`config.mk`:
```
export PLATFORM = asap7
export DESIGN_NAME = caption_wrapper_flat
export DESIGN_NICKNAME = d
export VERILOG_FILES = /design/src/rtl/caption_pkg.sv /design/src/rtl/caption_wrapper_if.sv /design/src/rtl/caption_msg_buffer.sv /design/src/rtl/caption_wrapper.sv /design/src/flat_wrapper.sv
export SDC_FILE = /design/constraint.sdc
export NUM_CORES = 1
export LEC_CHECK = 0
export ABC_AREA = 0
export BUFFER_PORTS_ARGS = -buffer_cell BUFx2_ASAP7_75t_R
export CAP_MARGIN = 15
export CORE_MARGIN = 1.5
export CORE_UTILIZATION = 55
export CORNER = BC
export CTS_BUF_LIST = BUFx16f_ASAP7_75t_R
export DETAILED_ROUTE_END_ITERATION = 10
export PLACE_DENSITY = 0.76
export SLEW_MARGIN = 40
export SYNTH_ARGS = -nofsm -noshare
export SYNTH_HDL_FRONTEND = slang
export SYNTH_SLANG_ARGS = --single-unit
```
`constraint.sdc`:
```
# times in ps, capacitances in fF
create_clock -name clk -period 460 [get_ports clk]
set_input_delay 115 -clock clk [delete_from_list [all_inputs] [get_ports clk]]
set_output_delay 115 -clock clk [all_outputs]
set_load 2 [all_outputs]
```
`src/rtl/caption_pkg.sv`:
```
// caption_pkg: shared constants and types for the caption word-wrapper.
package caption_pkg;

  localparam int unsigned CAPTION_MAX_CHARS      = 32;
  localparam int unsigned CAPTION_CHARS_PER_LINE = 18;
  localparam int unsigned CAPTION_MAX_LINES      = 2;
  localparam int unsigned CAPTION_HOLD_W         = 10;

  localparam logic [7:0] ASCII_SPACE = 8'h20;
  localparam logic [7:0] ASCII_LF    = 8'h0A;
  localparam logic [7:0] ASCII_DOT   = 8'h2E;

  typedef enum logic [2:0] {
    StIdle,
    StLoad,
    StScan,
    StEmit,
    StHold
  } caption_state_t;

  // Packed line: char c lives at bits [255-8c -: 8].
  typedef logic [255:0] caption_line_t;

  localparam caption_line_t CAPTION_BLANK_LINE = {32{ASCII_SPACE}};

endpackage

```
`src/rtl/caption_wrapper_if.sv`:
```
// caption_wrapper_if: byte-stream input and packed-line output of the wrapper.
interface caption_wrapper_if;
  import caption_pkg::*;

  logic          in_valid;
  logic          in_ready;
  logic [7:0]    in_data;
  logic          in_last;
  logic          text_valid;
  logic          text_line;
  caption_line_t text_string;
  logic [4:0]    text_length;

  // Producer of bytes / consumer of lines.
  modport master (
    output in_valid, in_data, in_last,
    input  in_ready,
    input  text_valid, text_line, text_string, text_length
  );

  // The wrapper itself.
  modport slave (
    input  in_valid, in_data, in_last,
    output in_ready,
    output text_valid, text_line, text_string, text_length
  );

endinterface

```
`src/rtl/caption_msg_buffer.sv`:
```
// caption_msg_buffer: message byte store with write port, fill count and a
// combinational read at the scan index (reads past the count return a space).
module caption_msg_buffer
  import caption_pkg::*;
#(
  parameter int unsigned MAX_CHARS = CAPTION_MAX_CHARS
) (
  input  logic                       clk,
  input  logic                       rst_n,
  input  logic                       i_wr_first,
  input  logic                       i_wr_en,
  input  logic [7:0]                 i_wr_data,
  input  logic [$clog2(MAX_CHARS):0] i_rd_idx,
  output logic [7:0]                 o_rd_data,
  output logic [$clog2(MAX_CHARS):0] o_count,
  output logic                       o_full
);
  localparam int unsigned CW = $clog2(MAX_CHARS) + 1;
  localparam logic [CW-1:0] MaxCount = CW'(MAX_CHARS);

  logic [7:0]    r_mem [MAX_CHARS];
  logic [CW-1:0] r_count;
  logic [CW-2:0] w_wr_idx;
  logic          w_wr;

  assign w_wr     = i_wr_first || (i_wr_en && !o_full);
  assign w_wr_idx = i_wr_first ? '0 : r_count[CW-2:0];
  assign o_count  = r_count;
  assign o_full   = (r_count == MaxCount);
  assign o_rd_data = (i_rd_idx < r_count) ? r_mem[i_rd_idx[CW-2:0]] : ASCII_SPACE;

  // Byte storage; contents beyond the count are never read.
  always_ff @(posedge clk) begin
    if (w_wr) r_mem[w_wr_idx] <= i_wr_data;
  end

  // Fill count: first byte restarts the message, later bytes append.
  always_ff @(posedge clk or negedge rst_n) begin
    if (!rst_n) begin
      r_count <= '0;
    end else if (i_wr_first) begin
      r_count <= CW'(1);
    end else if (i_wr_en && !o_full) begin
      r_count <= r_count + CW'(1);
    end
  end

endmodule

```
`src/rtl/caption_wrapper.sv`:
```
// caption_wrapper: buffers a byte-stream message, word-wraps it into at most
// MAX_LINES lines of CHARS_PER_LINE chars, pulses each line out, then holds
// the caption for cfg_hold_frames vblanks before pulsing caption_clear.
// Build option CAPTION_WRAPPER_ELLIPSIS_EN: a truncated message gets "..."
// on its last emitted line.
module caption_wrapper
  import caption_pkg::*;
#(
  parameter int unsigned MAX_CHARS      = CAPTION_MAX_CHARS,
  parameter int unsigned CHARS_PER_LINE = CAPTION_CHARS_PER_LINE,
  parameter int unsigned MAX_LINES      = CAPTION_MAX_LINES,
  parameter int unsigned HOLD_W         = CAPTION_HOLD_W
) (
  input  logic              clk,
  input  logic              rst_n,
  caption_wrapper_if.slave  bus,
  input  logic              vblank_pulse,
  input  logic [HOLD_W-1:0] cfg_hold_frames,
  output logic              caption_clear,
  output logic              busy
);
  localparam int unsigned CW = $clog2(MAX_CHARS) + 1;
  localparam int unsigned TW = 5;  // matches text_length
  localparam int unsigned LW = (MAX_LINES > 1) ? $clog2(MAX_LINES) : 1;
  localparam logic [TW-1:0] CplLen = TW'(CHARS_PER_LINE);

`ifdef CAPTION_WRAPPER_ELLIPSIS_EN
  localparam bit EllipsisEn = 1'b1;
`else
  localparam bit EllipsisEn = 1'b0;
`endif

  caption_state_t    r_state;
  logic [CW-1:0]     r_pos, r_start, r_last_space, r_next;
  logic              r_ls_valid, r_skipping, r_more, r_trunc, r_dropped;
  logic [TW-1:0]     r_taken, r_len;
  logic [LW-1:0]     r_line;
  logic [HOLD_W-1:0] r_hold;
  logic [7:0]        r_chars [CHARS_PER_LINE];
  logic              r_text_valid, r_text_line, r_clear;
  caption_line_t     r_text_string;
  logic [TW-1:0]     r_text_length;

  logic          w_xfer, w_wr_first, w_wr_en, w_full;
  logic [7:0]    w_rd_data;
  logic [CW-1:0] w_count, w_next;
  logic          w_at_end, w_term, w_skip, w_remain, w_more, w_trunc;
  logic [TW-1:0] w_len, w_keep, w_out_len;
  caption_line_t w_line;

  assign bus.in_ready    = (r_state == StIdle) || (r_state == StLoad) || (r_state == StHold);
  assign busy            = (r_state == StScan) || (r_state == StEmit);
  assign bus.text_valid  = r_text_valid;
  assign bus.text_line   = r_text_line;
  assign bus.text_string = r_text_string;
  assign bus.text_length = r_text_length;
  assign caption_clear   = r_clear;

  assign w_xfer     = bus.in_valid && bus.in_ready;
  assign w_wr_first = w_xfer && ((r_state == StIdle) || (r_state == StHold));
  assign w_wr_en    = w_xfer && (r_state == StLoad);

  caption_msg_buffer #(
    .MAX_CHARS(MAX_CHARS)
  ) u_buf (
    .clk       (clk),
    .rst_n     (rst_n),
    .i_wr_first(w_wr_first),
    .i_wr_en   (w_wr_en),
    .i_wr_data (bus.in_data),
    .i_rd_idx  (r_pos),
    .o_rd_data (w_rd_data),
    .o_count   (w_count),
    .o_full    (w_full)
  );

  assign w_at_end = (r_pos >= w_count);
  assign w_remain = (w_next < w_count);
  assign w_more   = w_remain && ((int'(r_line) + 1) < int'(MAX_LINES));
  assign w_trunc  = !w_more && (w_remain || r_dropped);

  // Line-termination decision for the byte currently under the scan index.
  always_comb begin
    w_term = 1'b0;
    w_skip = 1'b0;
    w_len  = r_taken;
    w_next = r_pos;
    if (w_at_end) begin
      w_term = 1'b1;
    end else if (w_rd_data == ASCII_LF) begin
      w_term = 1'b1;
      w_next = r_pos + CW'(1);
    end else if (r_skipping && (w_rd_data == ASCII_SPACE)) begin
      w_skip = 1'b1;
    end else if (r_taken == CplLen) begin
      w_term = 1'b1;
      if (w_rd_data == ASCII_SPACE) begin
        w_next = r_pos + CW'(1);
      end else if (r_ls_valid) begin
        w_len  = TW'(r_last_space - r_start);
        w_next = r_last_space + CW'(1);
      end
    end
  end

  // Packed output line: kept chars, optional dots, space padding.
  always_comb begin
    w_keep = r_len;
    if (EllipsisEn && r_trunc && (r_len > CplLen - TW'(3))) w_keep = CplLen - TW'(3);
    w_out_len = (EllipsisEn && r_trunc) ? (w_keep + TW'(3)) : r_len;
    w_line = CAPTION_BLANK_LINE;
    for (int c = 0; c < int'(CHARS_PER_LINE); c++) begin
      if (TW'(c) < w_keep) begin
        w_line[255-8*c -: 8] = r_chars[c];
      end else if (EllipsisEn && r_trunc && (TW'(c) < w_keep + TW'(3))) begin
        w_line[255-8*c -: 8] = ASCII_DOT;
      end
    end
  end

  // Main FSM: load, scan, emit and hold, with registered outputs.
  always_ff @(posedge clk or negedge rst_n) begin
    if (!rst_n) begin
      r_state       <= StIdle;
      r_pos         <= '0;
      r_start       <= '0;
      r_last_space  <= '0;
      r_next        <= '0;
      r_ls_valid    <= 1'b0;
      r_skipping    <= 1'b1;
      r_more        <= 1'b0;
      r_trunc       <= 1'b0;
      r_dropped     <= 1'b0;
      r_taken       <= '0;
      r_len         <= '0;
      r_line        <= '0;
      r_hold        <= '0;
      for (int i = 0; i < int'(CHARS_PER_LINE); i++) r_chars[i] <= ASCII_SPACE;
      r_text_valid  <= 1'b0;
      r_text_line   <= 1'b0;
      r_text_string <= CAPTION_BLANK_LINE;
      r_text_length <= '0;
      r_clear       <= 1'b0;
    end else begin
      r_text_valid <= 1'b0;
      r_clear      <= 1'b0;
      unique case (r_state)
        StIdle, StHold: begin
          if (w_xfer) begin
            // New message start; also cancels any running hold.
            r_dropped <= 1'b0;
            r_state   <= bus.in_last ? StScan : StLoad;
            r_pos     <= '0;
            r_line    <= '0;
            r_taken   <= '0;
            r_skipping <= 1'b1;
            r_ls_valid <= 1'b0;
          end else if ((r_state == StHold) && vblank_pulse && (r_hold != '0)) begin
            r_hold <= r_hold - HOLD_W'(1);
            if (r_hold == HOLD_W'(1)) begin
              r_clear <= 1'b1;
              r_state <= StIdle;
            end
          end
        end
        StLoad: begin
          if (w_xfer) begin
            if (w_full) r_dropped <= 1'b1;
            if (bus.in_last) r_state <= StScan;
          end
        end
        StScan: begin
          if (w_term) begin
            r_len   <= w_len;
            r_next  <= w_next;
            r_more  <= w_more;
            r_trunc <= w_trunc;
            r_state <= StEmit;
          end else if (w_skip) begin
            r_pos <= r_pos + CW'(1);
          end else begin
            if (r_skipping) begin
              r_start    <= r_pos;
              r_skipping <= 1'b0;
            end
            if (w_rd_data == ASCII_SPACE) begin
              r_last_space <= r_pos;
              r_ls_valid   <= 1'b1;
            end
            r_chars[r_taken] <= w_rd_data;
            r_taken <= r_taken + TW'(1);
            r_pos   <= r_pos + CW'(1);
          end
        end
        StEmit: begin
          r_text_valid  <= 1'b1;
          r_text_line   <= r_line[0];
          r_text_string <= w_line;
          r_text_length <= w_out_len;
          if (r_more) begin
            r_state    <= StScan;
            r_pos      <= r_next;
            r_line     <= r_line + LW'(1);
            r_taken    <= '0;
            r_skipping <= 1'b1;
            r_ls_valid <= 1'b0;
          end else begin
            r_state <= StHold;
            r_hold  <= cfg_hold_frames;
          end
        end
        default: r_state <= StIdle;
      endcase
    end
  end

endmodule
```
`src/flat_wrapper.sv`:
```
// flat-port wrapper written by rule: the top's interface ports become plain ports
module caption_wrapper_flat import caption_pkg::*;
#(
  parameter int unsigned MAX_CHARS      = CAPTION_MAX_CHARS,
  parameter int unsigned CHARS_PER_LINE = CAPTION_CHARS_PER_LINE,
  parameter int unsigned MAX_LINES      = CAPTION_MAX_LINES,
  parameter int unsigned HOLD_W         = CAPTION_HOLD_W
)
  (clk, rst_n, vblank_pulse, cfg_hold_frames, caption_clear, busy, bus_in_valid, bus_in_data, bus_in_last, bus_in_ready, bus_text_valid, bus_text_line, bus_text_string, bus_text_length);
  caption_wrapper_if bus_i ();
  input  logic clk;
  input  logic rst_n;
  input  logic vblank_pulse;
  input  logic [HOLD_W-1:0] cfg_hold_frames;
  output logic caption_clear;
  output logic busy;
  input wire logic [$bits(bus_i.in_valid)-1:0] bus_in_valid;
  input wire logic [$bits(bus_i.in_data)-1:0] bus_in_data;
  input wire logic [$bits(bus_i.in_last)-1:0] bus_in_last;
  output wire logic [$bits(bus_i.in_ready)-1:0] bus_in_ready;
  output wire logic [$bits(bus_i.text_valid)-1:0] bus_text_valid;
  output wire logic [$bits(bus_i.text_line)-1:0] bus_text_line;
  output wire logic [$bits(bus_i.text_string)-1:0] bus_text_string;
  output wire logic [$bits(bus_i.text_length)-1:0] bus_text_length;
  assign bus_i.in_valid = bus_in_valid;
  assign bus_i.in_data = bus_in_data;
  assign bus_i.in_last = bus_in_last;
  assign bus_in_ready = bus_i.in_ready;
  assign bus_text_valid = bus_i.text_valid;
  assign bus_text_line = bus_i.text_line;
  assign bus_text_string = bus_i.text_string;
  assign bus_text_length = bus_i.text_length;
  caption_wrapper #(.MAX_CHARS(MAX_CHARS), .CHARS_PER_LINE(CHARS_PER_LINE), .MAX_LINES(MAX_LINES), .HOLD_W(HOLD_W)) u_core (.clk(clk), .rst_n(rst_n), .bus(bus_i), .vblank_pulse(vblank_pulse), .cfg_hold_frames(cfg_hold_frames), .caption_clear(caption_clear), .busy(busy));
endmodule
```
Word-level counts from Yosys, hierarchy flattened
Memory sizes are Yosys's and may differ from the RTL's.
Index checks and enable logic that the tools add are counted.

cells by class
  add/subtract/negate cells = 8
  magnitude comparators = 24
  equality and inequality tests = 22
  mux-type cells = 86
  bitwise gates (word level) = 3
  reduce and logical (&&, ||, !) cells = 31

operator list
  operator             number
  $mux 8               20
  $bwmux 144           1
  $mux 6               11
  $mux 5               11
  $demux 8 s5          1
  $lt 4x5->1 const A   8
  $lt 32x3->1 const B  1
  $mux 10              3
  $mux 1               24
  $mux 3               7
  $lt 3x5->1 const A   4
  $pmux 10 s2          1
  $add 6x1->6 const B  3
  $pmux 6 s3           1
  $reduce_and 4->1     4
  $pmux 5 s3           1
  $lt 6x6->1           2
  $ne 2x2->1 const B   6
  $pmux 3 s4           1
  $eq 10x1->1 const B  1
  $lt 1x5->1 const A   2
  $lt 2x5->1 const A   2
  $lt 5x5->1 const A   2
  $ne 2x1->1 const B   5
  33 further kinds     52

storage, ports and cells
  register bits = 352
  RAM bits = 256
  input port bits = 23
  memories kept = 1

memory list
  name                words  bits a word  rd ports  clocked after Yosys merged registers in  write ports  RTL line                  source
  u_core.u_buf.r_mem  32     8            1         0                                        1            caption_msg_buffer.sv:21  logic [7:0] r_mem [MAX_CHARS];

Longest topological paths before layout
  word-level depth = 10
  depth in mapped cells = 17

Modules after synthesis
Synthesis repeated with hierarchy kept, for this count alone.

unflattened totals
  cells, all modules = 2933
  area, all modules = 420.604 µm²

modules (own cells, without submodules)
  module              times used  cells an instance  area an instance (µm²)  sequential area each (µm²)
  caption_wrapper     1           1574               241.547                 131.162
  caption_msg_buffer  1           1359               179.057                 76.924

Worst setup path after synthesis
No wires, ideal clock.

  path kind = register to register
  from = register u_core.r_pos[0]
  to = register u_core.r_taken[4]
  setup time = 14.8 ps
  data arrival time = 391.8 ps
  required time = 445.2 ps
  setup slack = 53.4 ps
  stages on the path, launching flop included = 15
  buffers on the path = 2
  clock period less this slack = 406.6 ps
  path through = DFFASRHQNx1 BUFx6f OA211x2 AO221x1 AO22x1 BUFx6f OA211x2 OA21x2 OR5x1 OA21x2 OA21x2 AO221x1 OR4x1 OAI21x1 AND3x2

on the way
  word-level cells in the longest chain between the ends = 9
  elaborated cells between the ends (all ways) = 16

RTL lines
  item                                               RTL line                  source
  start, declared                                    caption_wrapper.sv:34     logic [CW-1:0] r_pos, r_start, r_last_space, r_next;
  start signal, assigned                             caption_wrapper.sv:180    r_pos <= r_pos + CW'(1);
  start signal, assigned                             caption_wrapper.sv:192    r_pos <= r_pos + CW'(1);
  start signal, assigned                             caption_wrapper.sv:202    r_pos <= r_next;
  $mem_v2 32x8 / $lt 6x6->1 (equally long branches)  -
  $mux 8                                             caption_msg_buffer.sv:30  assign o_rd_data = (i_rd_idx < r_count) ? r_mem[i_rd_idx[CW-2:0]] : ASCII_SPACE;
  $eq 8x6->1                                         caption_wrapper.sv:93     end else if (r_skipping && (w_rd_data == ASCII_SPACE)) begin
  $logic_and 1x1->1                                  caption_wrapper.sv:93
  $mux 1                                             caption_wrapper.sv:93
  $mux 1                                             caption_wrapper.sv:90     end else if (w_rd_data == ASCII_LF) begin
  $mux 1                                             caption_wrapper.sv:88     if (w_at_end) begin
  $ne 2x2->1 (no line)                               -
  $reduce_and 5->1 (no line) (*)                     -
  end signal, assigned                               caption_wrapper.sv:191    r_taken <= r_taken + TW'(1);
  end, declared                                      caption_wrapper.sv:36     logic [TW-1:0] r_taken, r_len;

Mark *: on every way between the ends. The rest lies on a longest branch, timed or not.
A chain may end at the register's enable or synchronous reset.

Worst setup path after layout
Ends and elaborated chain as after synthesis.

==> impl_metrics.ini <==
[power_and_ir_drop]
leakage_uw = 0.252
clock_power_share_pct = 20.0
p_per_area_nw_per_um2 = 14700
pwr-share-comb_pct = 44.6
p_sw_uw = 2770
ir_drop_uv = 10100
power.share.sequential_pct = 35.4
swShare_pct = 40.8
p_int_uw = 4020

[timing]
rsz0062_at_grt = false
fmax_ghz = 2.19
max_slew_margin_pct = 46.3
tightestPinTransition_ps = 172
tns_ps = 0
drv_slew = 0
fin_crit_ps = 456
hold_violations = 0
finalCritPeriodShare_pct = 99.1
skew_ps = 11.0
setup_slack_ps = 3.96
finalSetupViolCount = 0

[routing]
antenna_left = 0
drtIter0Drc = 843
drc_errors = 0
viasPerCell = 7.72
dr.pass1.iters = 4
vias = 28500
routed_wl_um = 9240
wl_per_cell_um = 2.50

[cells_and_area]
num-fill-cells = 3797
syn2layout_area_growth_pct = 8.23
fin_cells = 3690
diodes = 0
multi_input_area_um2 = 181
final_nets = 3436
postLayoutCellArea_um2 = 460
regArea_um2 = 208
drive_gt1_share_pct = 24.5

[job]
maxCapViolations = 0

[global_routing]
grt_first_pass_wirelength_um = 14200
overflow = 0
grt_max_degree = 80
grt_util_all_layers_pct = 11.2
grt_pass1_vias = 25600

[synthesis]
syn_avg_cell_area_um2 = 0.141
synthesis.area_um2 = 425
synth-async-reset-ratio_pct = 57.9
synth.ff_latch_count = 608
synth_cell_type_count = 48
yosys_warnings = 1
ys.flop_type = DFFASRHQNx1
synthCells = 3011
yosysSeqAreaShare_pct = 48.9

[place]
dp_cells = 3632
placed_cell_area_um2 = 448
place.port_buffers = 176
dp_hpwl_um = 6570
preCtsSetupSlack_ps = 6.88
place.gp.congestion = 0.591

[floorplan]
start_util_pct = 55.7
fp.coreArea_um2 = 764
die_w_um = 30.8
die_y_um = 30.8
rows = 102
dieArea_um2 = 949
ios = 289

[clock_tree]
cts.sink_count = 608
holdBufCountCts = 0
clk_latency_ps = 70
cts_root_buf = BUFx16f
cts_made_buffers = 31
clkTransAtPathRegs_ps = 19
cts_setup_buffers = 0
cts_tree = done
htreeDepth = 1
cts_buffer_depth = 3

[setup_path]
r2r_start = u_core.r_pos[0]
path_max_fanout = 28
start_kind = register
arrival_ps = 507
path_class = reg2reg
rr_endpoint = u_core.r_taken[4]
critPathRequiredTime_ps = 511
rr_worst_depth = 14
reg2reg_slack_ps = 4
cp-end-kind = register

[hold_path]
hold_class = reg2reg
hold_path_end = u_core.bus.text_string[231]
hold_start = u_core.r_chars[119]
hold_depth = 1

[run_status]
status = finished clean
==> timing repair <==
item,CTS,global route
endpoints found under the hold margin,0,0
setup endpoints to repair,0,80
gates resized for setup,0,5
==> stage by stage <==
step	utilization [%]	hold WS, ps	total power [uW]
global route	60.2	35.1	6970
floorplan	-	34.3	4940
detailed placement	58.5	35.6	5450
global placement	58.5	35.3	5410
CTS	60.1	32.9	6770
finish	60.2	31.8	6790
==> power groups by stage <==
| stage | clock [uW] | sequential (uW) | combinational [uW] |
|---|---|---|---|
| 6_report | 1360 | 2410 | 3030 |
| 5_1_grt | 1410 | 2420 | 3140 |
| 4_1_cts | 1360 | 2400 | 3000 |
| 3_5_place_dp | 0 | 2450 | 2990 |
| 3_3_place_gp | 0 | 2450 | 2960 |
| 2_1_floorplan | 0 | 2380 | 2550 |
==> worst max path at each step <==
stage / start / to / slack, ps / cells past startpoint
2_1_floorplan: u_core.r_pos[0] / u_core.r_taken[4] / 53 / 14
4_1_cts: u_core.r_pos[0] / u_core.r_chars[82] / 6 / 15
6_report: u_core.r_pos[0] / u_core.r_taken[4] / 4 / 14
3_5_place_dp: u_core.r_pos[0] / u_core.r_chars[85] / 7 / 15
5_1_grt: u_core.r_pos[0] / u_core.r_taken[4] / 1 / 15
3_3_place_gp: u_core.r_pos[0] / u_core.r_chars[86] / 15 / 15
==> layout by cell type (no fill, tap or decap), types with 98 or more instances in the layout <==
cell type / instances
OAI22x1: 118
NAND2x1: 326
BUFx2: 175
AO21x1: 318
INVx1: 254
OA21x2: 266
NOR2x1: 167
AND2x2: 142
DFFASRHQNx1: 352
TIELOx1: 98
TIEHIx1: 366
DFFHQNx1: 256
==> per-layer routing <==
layer	part of all wire (%)	wire length, um	global-route usage [%]
M6	0.011	1	0
M7	0	0	0
M5	3.2	293	2.14
M4	10	962	2.12
M2	34	3170	25.7
M3	52	4810	24.6
==> logic make-up (layout without fill, tap and decap cells) <==
family	count (synthesis)	count (layout)	share of synthesized area (%)
fa+ha+maj	5	5	0.206
buf+inv	594	555	8.55
other cells	2	464	0.0206
compound gates	926	926	23.8
flops	608	608	48.9
xor+xnor	12	12	0.456
simple gates	864	864	18.1
==> final cells by class <==
cell class | count | area share [%]
flip-flops and latches | 608 | 45.2
inverters | 252 | 2.41
clock inverters | 26 | 0.500
well taps | 256 | 1.62
repair buffers | 246 | 4.34
multi-input cells | 1807 | 39.4
tie cells | 464 | 4.41
clock buffers | 31 | 2.16
==> sequential cells by signal, indices dropped and copies added (netlist names), 3 cells and up <==
signal and cells:
u_core.r_taken 5, u_core.r_hold 10, u_core.bus.text_length 5, u_core.r_state 3
u_core.r_next 6, u_core.r_pos 6, u_core.bus.text_string 144, u_core.r_start 5
u_core.r_last_space 6, u_core.u_buf.o_count 6, u_core.r_len 5, u_core.u_buf.r_mem 256
u_core.r_chars 144
==> critical path, cell delays in order, from the launching register on <==
cell,delay [ps]
DFFASRHQNx1,61
BUFx6f,27
BUFx6f,21
OA211x2,35
OR3x1,23
AND3x1,15
AO21x1,20
AO22x1,25
OR5x2,50
OA21x2,27
OA21x2,22
AO221x1,27
OR4x1,39
OAI21x1,12
AND3x2,21
==> cell usage after synthesis, types with 2 or more instances <==
library cell | instances | area share [%]
DFFASRHQNx1 | 352 | 31
BUFx2 | 330 | 5.7
NAND2x1 | 326 | 6.7
AO21x1 | 318 | 6.5
OA21x2 | 266 | 6.4
DFFHQNx1 | 256 | 18
INVx1 | 250 | 2.6
NOR2x1 | 168 | 3.5
AND2x2 | 142 | 2.9
OAI22x1 | 118 | 4.0
AND3x1 | 85 | 1.7
OR3x1 | 68 | 1.4
OA211x2 | 58 | 1.6
AO22x1 | 39 | 1.2
OAI21x1 | 33 | 0.90
AOI21x1 | 28 | 0.77
OR2x2 | 24 | 0.49
OR4x1 | 23 | 0.55
OA22x2 | 19 | 0.65
AOI22x1 | 13 | 0.45
AND4x1 | 12 | 0.29
AO221x1 | 11 | 0.38
XNOR2x2 | 9 | 0.34
AO32x1 | 8 | 0.22
BUFx3 | 8 | 0.16
OR5x1 | 7 | 0.19
AND5x1 | 4 | 0.11
AO211x2 | 3 | 0.16
AOI211x1 | 3 | 0.12
AOI221x1 | 3 | 0.14
BUFx6f | 3 | 0.10
FAx1 | 3 | 0.14
AND2x4 | 2 | 0.069
AO33x2 | 2 | 0.069
INVx2 | 2 | 0.027
MAJx2 | 2 | 0.062
XOR2x2 | 2 | 0.075
(Power assumes the default switching activity.)
